$ cat config.mk
export PLATFORM = ihp-sg13g2
export DESIGN_NAME = alu_issue_stage_flat
export DESIGN_NICKNAME = d
export VERILOG_FILES = /design/src/rtl/alu_pkg.sv /design/src/rtl/alu_issue_stage_if.sv /design/src/rtl/alu_issue_fifo.sv /design/src/rtl/alu_issue_stage.sv /design/src/flat_wrapper.sv
export SDC_FILE = /design/constraint.sdc
export NUM_CORES = 1
export LEC_CHECK = 0
export ABC_AREA = 1
export BUFFER_PORTS_ARGS = -buffer_cell sg13g2_buf_2
export CORE_UTILIZATION = 25
export DETAILED_ROUTE_END_ITERATION = 6
export GPL_TIMING_DRIVEN = 0
export PLACE_DENSITY = 0.51
export SYNTH_ARGS = -nofsm -noshare
export SYNTH_HDL_FRONTEND = slang
export SYNTH_SLANG_ARGS = --single-unit
$ cat constraint.sdc
create_clock -name clk -period 3 [get_ports clk]
set_clock_uncertainty 0.2 [all_clocks]
set_input_delay 0.6 -clock clk [delete_from_list [all_inputs] [get_ports clk]]
set_output_delay 0.6 -clock clk [all_outputs]
set_load 0.02 [all_outputs]
$ cat src/rtl/alu_pkg.sv
// Shared ALU definitions: default widths and opcode encodings used by the ALU
// and by every block that feeds it.
package alu_pkg;

  localparam int ALU_WIDTH = 32;
  localparam int ALU_SEL_W = 3;

  localparam logic [ALU_SEL_W-1:0] ALU_ADD  = 3'd0;
  localparam logic [ALU_SEL_W-1:0] ALU_ADDU = 3'd1;
  localparam logic [ALU_SEL_W-1:0] ALU_SUB  = 3'd2;
  localparam logic [ALU_SEL_W-1:0] ALU_SUBU = 3'd3;
  localparam logic [ALU_SEL_W-1:0] ALU_AND  = 3'd4;
  localparam logic [ALU_SEL_W-1:0] ALU_OR   = 3'd5;
  localparam logic [ALU_SEL_W-1:0] ALU_SRA  = 3'd6;
  localparam logic [ALU_SEL_W-1:0] ALU_SRL  = 3'd7;

endpackage

$ cat src/rtl/alu_issue_stage_if.sv
// Operation-in and result-out valid/ready handshakes of the ALU issue stage.
// master = producer/consumer side, slave = the issue stage.
interface alu_issue_stage_if
  import alu_pkg::*;
#(
  parameter int WIDTH = ALU_WIDTH,
  parameter int SEL_W = ALU_SEL_W
);

  logic             in_valid;
  logic             in_ready;
  logic [WIDTH-1:0] in_a;
  logic [WIDTH-1:0] in_b;
  logic [SEL_W-1:0] in_sel;

  logic             res_valid;
  logic             res_ready;
  logic [WIDTH-1:0] res_data;
  logic [SEL_W-1:0] res_sel;

  modport master (
    output in_valid, in_a, in_b, in_sel, res_ready,
    input  in_ready, res_valid, res_data, res_sel
  );

  modport slave (
    input  in_valid, in_a, in_b, in_sel, res_ready,
    output in_ready, res_valid, res_data, res_sel
  );

endinterface

$ cat src/rtl/alu_issue_fifo.sv
// Generic DEPTH-entry FIFO with occupancy-based full/empty. Storage is written
// only at the tail, so the head word never changes on a push.
module alu_issue_fifo #(
  parameter int DATA_W = 8,
  parameter int DEPTH  = 4
) (
  input  logic                   clk,
  input  logic                   rst,
  input  logic                   push,
  input  logic                   pop,
  input  logic [DATA_W-1:0]      wdata,
  output logic [DATA_W-1:0]      rdata,
  output logic                   full,
  output logic                   empty,
  output logic [$clog2(DEPTH):0] occupancy
);

  localparam int PTR_W = $clog2(DEPTH);
  localparam int CNT_W = PTR_W + 1;
  localparam logic [CNT_W-1:0] FULL_CNT = CNT_W'(DEPTH);

  logic [DATA_W-1:0] mem [DEPTH];
  logic [PTR_W-1:0]  wr_ptr;
  logic [PTR_W-1:0]  rd_ptr;
  logic [CNT_W-1:0]  count;
  logic              do_push;
  logic              do_pop;

  assign full      = (count == FULL_CNT);
  assign empty     = (count == '0);
  assign occupancy = count;
  assign do_push   = push && !full;
  assign do_pop    = pop && !empty;
  assign rdata     = mem[rd_ptr];

  // NOTE: storage has no reset; count gates every read, so stale words are never observed.
  always_ff @(posedge clk) begin
    if (do_push) mem[wr_ptr] <= wdata;
  end

  // NOTE: state registers use non-blocking assignments so every flop samples pre-edge values.
  always_ff @(posedge clk) begin
    if (rst) begin
      wr_ptr <= '0;
      rd_ptr <= '0;
      count  <= '0;
    end else begin
      if (do_push) wr_ptr <= wr_ptr + PTR_W'(1);
      if (do_pop)  rd_ptr <= rd_ptr + PTR_W'(1);
      case ({do_push, do_pop})
        2'b10:   count <= count + CNT_W'(1);
        2'b01:   count <= count - CNT_W'(1);
        default: count <= count;
      endcase
    end
  end

endmodule

$ cat src/rtl/alu_issue_stage.sv
// Issue stage in front of the combinational ALU: buffers operations in a FIFO,
// presents the head to the ALU and registers the result into a handshaked slot.
module alu_issue_stage
  import alu_pkg::*;
#(
  parameter int WIDTH = ALU_WIDTH,
  parameter int DEPTH = 4,
  parameter int SEL_W = ALU_SEL_W
) (
  input  logic                   clk,
  input  logic                   rst,
  alu_issue_stage_if.slave       bus,
  output logic [WIDTH-1:0]       alu_a,
  output logic [WIDTH-1:0]       alu_b,
  output logic [SEL_W-1:0]       alu_sel,
  input  logic [WIDTH-1:0]       alu_result,
  output logic [$clog2(DEPTH):0] occupancy
);

  typedef struct packed {
    logic [WIDTH-1:0] a;
    logic [WIDTH-1:0] b;
    logic [SEL_W-1:0] sel;
  } op_t;

  op_t  push_op;
  op_t  head_op;
  logic full;
  logic empty;
  logic push;
  logic pop;
  logic slot_free;

  assign push_op      = {bus.in_a, bus.in_b, bus.in_sel};
  assign bus.in_ready = !full;
  assign push         = bus.in_valid && bus.in_ready;
  assign slot_free    = !bus.res_valid || bus.res_ready;
  assign pop          = !empty && slot_free;

  alu_issue_fifo #(
    .DATA_W ($bits(op_t)),
    .DEPTH  (DEPTH)
  ) u_fifo (
    .clk       (clk),
    .rst       (rst),
    .push      (push),
    .pop       (pop),
    .wdata     (push_op),
    .rdata     (head_op),
    .full      (full),
    .empty     (empty),
    .occupancy (occupancy)
  );

  // NOTE: every always_comb output gets a default first so no path infers a latch.
  always_comb begin
    alu_a   = '0;
    alu_b   = '0;
    alu_sel = '0;
    if (!empty) begin
      alu_a   = head_op.a;
      alu_b   = head_op.b;
      alu_sel = head_op.sel;
    end
  end

  // A pop refills the slot in the same edge that the consumer empties it.
  always_ff @(posedge clk) begin
    if (rst) begin
      bus.res_valid <= 1'b0;
      bus.res_data  <= '0;
      bus.res_sel   <= '0;
    end else if (pop) begin
      bus.res_valid <= 1'b1;
      bus.res_data  <= alu_result;
      bus.res_sel   <= alu_sel;
    end else if (bus.res_ready && bus.res_valid) begin
      bus.res_valid <= 1'b0;
    end
  end

endmodule

$ cat src/flat_wrapper.sv
// flat-port wrapper written by rule: the top's interface ports become plain ports
module alu_issue_stage_flat import alu_pkg::*;
#(
  parameter int WIDTH = ALU_WIDTH,
  parameter int DEPTH = 4,
  parameter int SEL_W = ALU_SEL_W
)
  (clk, rst, alu_a, alu_b, alu_sel, alu_result, occupancy, bus_in_valid, bus_in_a, bus_in_b, bus_in_sel, bus_res_ready, bus_in_ready, bus_res_valid, bus_res_data, bus_res_sel);
  alu_issue_stage_if #(.WIDTH(WIDTH), .SEL_W(SEL_W)) bus_i ();
  input  logic clk;
  input  logic rst;
  output logic [WIDTH-1:0] alu_a;
  output logic [WIDTH-1:0] alu_b;
  output logic [SEL_W-1:0] alu_sel;
  input  logic [WIDTH-1:0] alu_result;
  output logic [$clog2(DEPTH):0] occupancy;
  input wire logic [$bits(bus_i.in_valid)-1:0] bus_in_valid;
  input wire logic [$bits(bus_i.in_a)-1:0] bus_in_a;
  input wire logic [$bits(bus_i.in_b)-1:0] bus_in_b;
  input wire logic [$bits(bus_i.in_sel)-1:0] bus_in_sel;
  input wire logic [$bits(bus_i.res_ready)-1:0] bus_res_ready;
  output wire logic [$bits(bus_i.in_ready)-1:0] bus_in_ready;
  output wire logic [$bits(bus_i.res_valid)-1:0] bus_res_valid;
  output wire logic [$bits(bus_i.res_data)-1:0] bus_res_data;
  output wire logic [$bits(bus_i.res_sel)-1:0] bus_res_sel;
  assign bus_i.in_valid = bus_in_valid;
  assign bus_i.in_a = bus_in_a;
  assign bus_i.in_b = bus_in_b;
  assign bus_i.in_sel = bus_in_sel;
  assign bus_i.res_ready = bus_res_ready;
  assign bus_in_ready = bus_i.in_ready;
  assign bus_res_valid = bus_i.res_valid;
  assign bus_res_data = bus_i.res_data;
  assign bus_res_sel = bus_i.res_sel;
  alu_issue_stage #(.WIDTH(WIDTH), .DEPTH(DEPTH), .SEL_W(SEL_W)) u_core (.clk(clk), .rst(rst), .bus(bus_i), .alu_a(alu_a), .alu_b(alu_b), .alu_sel(alu_sel), .alu_result(alu_result), .occupancy(occupancy));
endmodule
==> run metrics <==
Final Critical Period=about 2.8 ns; synth warn=1; Hold Path Class=flop to flop; CTS tree=done; Leak Pwr=about 4700 nW; first-pass iteration count of the detailed router=4; max-fanout violation count=0; final hold vios=0; worst-path cell chain=inv_1 > buf_2 > buf_1 > buf_1 > buf_1 > nand3_1 > a21oi_1 > buf_2; f_max=363 MHz; Worst path most repeated cell=buf_1; WHS=0.0822 ns; Seq cells post-synth=313; status=finished clean; Post-Syn Area=27,200 um^2; RSZ-0062 raised after global routing=false; average wire per standard cell=roughly 31 um; Peak VDD IR=9980 uV; period utilization=roughly 90%; largest net degree at the start of global routing=9; initial antenna violation count=0; Max-Cap Viols=0; Setup TNS=0 ns; setup violators final=0; well tap count=0; GRT overflow=0; Skew-Pair Late Insertion Delay=0.29 ns; Max H-tree Level=3; n_diodes=0; TritonCTS buffer count=49; WL Metal2=38,400 um; Netlist cell types=21; crit path capture type=output port; Site Rows=86; Buf+Inv Stages, Crit Path=6; Worst Path Arrival=around 2 ns; CORE AREA=107,000 um^2; worst-margin pin slew=0.486 ns; Worst Setup Start Kind=flop; CTS max path bufs=3; Crit-path slowest cell=buf_1; CP top delay family=buffers and inverters; Area Overhead vs Synth=26.9%; CTS clk-pin slew, worst paths=about 0.030 ns; slowest stage delay, CP=0.25 ns; most frequent cells in the layout=o21ai_1, dfrbpq_1, tiehi, nand2_1, buf_2; detailed placer's ending HPWL=58,000 um; DR WL Metal3=34,200 um; # IOs=210; Metal4 Routed Length=approximately 1300 um; area of the multi-input gates=9080 um^2; DRC Markers=0; Final Wtd Congestion=0.478; Die H=365 um; Final nets=2,468; leading cell type in the layout, fill and taps excluded=o21ai_1; Initial DRC Count=540; register area=15,300 um^2; first-pass GRT wire length=107,000 um; Clock Sinks=313; Max FO, Critical Path=8; share of cells above drive strength 1=between 15 and 20%; syn_area_per_cell=roughly 16 um^2; GRT Resource Usage Total=7.17%; Die X-Extent=365 um; relative slew slack=80.6%; number of routed nets with antenna violations=0; Fillers=7,171; synthesized instance count=1,675; Root Driver=buf_16; final wirelength=around 74,000 um; Initial Utilization=25.4%; via count of the first global-routing pass=13.6k; Power Density=468 nW/um^2; WS Path Type=flop to output port; Seq/Total Area, Yosys=56.5%; vias per cell=5.44; Pins Over Slew Limit=0; Worst EP required=2.20 ns; DIE AREA=133,000 um^2; routed via count=12.9k; Buffers on Ports=208; post-CTS setup buffer count=0
==> per-layer routing <==
layer / GRT usage (%) / up-vias / share of wire, %
Metal1: - / 6784 / -
Metal2: 16.9 / 5901 / 52
Metal3: 12.1 / 181 / 46
Metal4: 0.123 / 2 / 1.8
Metal5: 0 / - / 0.024
==> state kept, by name, indices dropped and copies added (netlist names), named ones only <==
| register | flops |
|---|---|
| u_core.bus.res_valid | 1 |
| u_core.bus.res_sel | 3 |
| u_core.u_fifo.wr_ptr | 2 |
| u_core.u_fifo.rd_ptr | 2 |
| u_core.u_fifo.occupancy | 3 |
| u_core.bus.res_data | 32 |
| u_core.u_fifo.mem | 268 |
==> path summary, 6_finish.rpt <==
kind,from,to,cells past startpoint,slack (ns)
worst min register to register,u_core.bus.res_data[11],u_core.bus.res_data[11],2,0.08
worst max-delay path,flop,alu_b[30],8,0.25
worst min-delay path,u_core.bus.res_data[11],u_core.bus.res_data[11],2,0.08
worst max register to register,u_core.u_fifo.occupancy[0],u_core.u_fifo.mem[1][26],12,0.61
==> synth_stat cells (all sizes together) <==
| master | count | share of area, % |
|---|---|---|
| o21ai | 375 | 13 |
| dfrbpq | 313 | 56 |
| nand2 | 288 | 7.8 |
| inv | 182 | 3.6 |
| a21oi | 178 | 6.0 |
| nand2b | 129 | 4.3 |
| buf | 124 | 6.4 |
| nand3 | 68 | 2.3 |
| nor2 | 12 | 0.35 |
| nor3 | 2 | 0.067 |
| and3 | 1 | 0.047 |
| nor2b | 1 | 0.033 |
| tiehi | 1 | 0.027 |
| xnor2 | 1 | 0.053 |
==> where the power goes <==
group | internal, mW | switching [mW]
clock | 2.43 | 1.32
combinational | 1.61 | 2.93
sequential | 7.43 | 0.402
==> logic make-up (layout without fill, tap and decap cells) <==
| kind of cell | after synthesis | count (layout) | share of synthesized area [%] |
|---|---|---|---|
| compound gates | 553 | 553 | 18.5 |
| simple gates | 501 | 501 | 14.9 |
| flops | 313 | 313 | 56.5 |
| buf+inv | 306 | 684 | 10.1 |
| other cells | 1 | 313 | 0.0267 |
| xor+xnor | 1 | 1 | 0.0535 |
==> through the flow <==
stage | utilization, % | setup WS, ns | area [um^2] | cells | total power [mW]
floorplan | - | 1.34 | 29400 | 1987 | 10.4
global placement | 29.2 | 0.771 | 31300 | 2195 | 12.1
detailed placement | 30.1 | 0.332 | 32200 | 2314 | 12.5
CTS | 32.2 | 0.0259 | 34400 | 2365 | 16.2
global route | 32.2 | 0.0174 | 34400 | 2365 | 16.9
finish | 32.2 | 0.246 | 34400 | 2365 | 16.1
==> final cells by class <==
type | instances | share of cell area (%)
Clock inverter | 1 | 0.0158
Tie cell | 313 | 6.59
Sequential cell | 313 | 44.5
Timing Repair Buffer | 327 | 8.00
Clock buffer | 50 | 6.58
Multi-Input combinational cell | 1055 | 26.3
Buffer | 124 | 5.07
Inverter | 182 | 2.88
==> timing repair <==
item | in CTS | in global routing
setup endpoints to repair | 0 | 16
gates resized for setup | 0 | 3
hold buffers | 0 | 0
==> worst min-delay path: cells and delay by family, from the launching register on <==
kind / cells / cell delay, ns
flip-flops: 1 / 0.17
AO/OA/AOI/OAI: 1 / 0.05
buffers and inverters: 1 / 0.03
(Power assumes the default switching activity.)
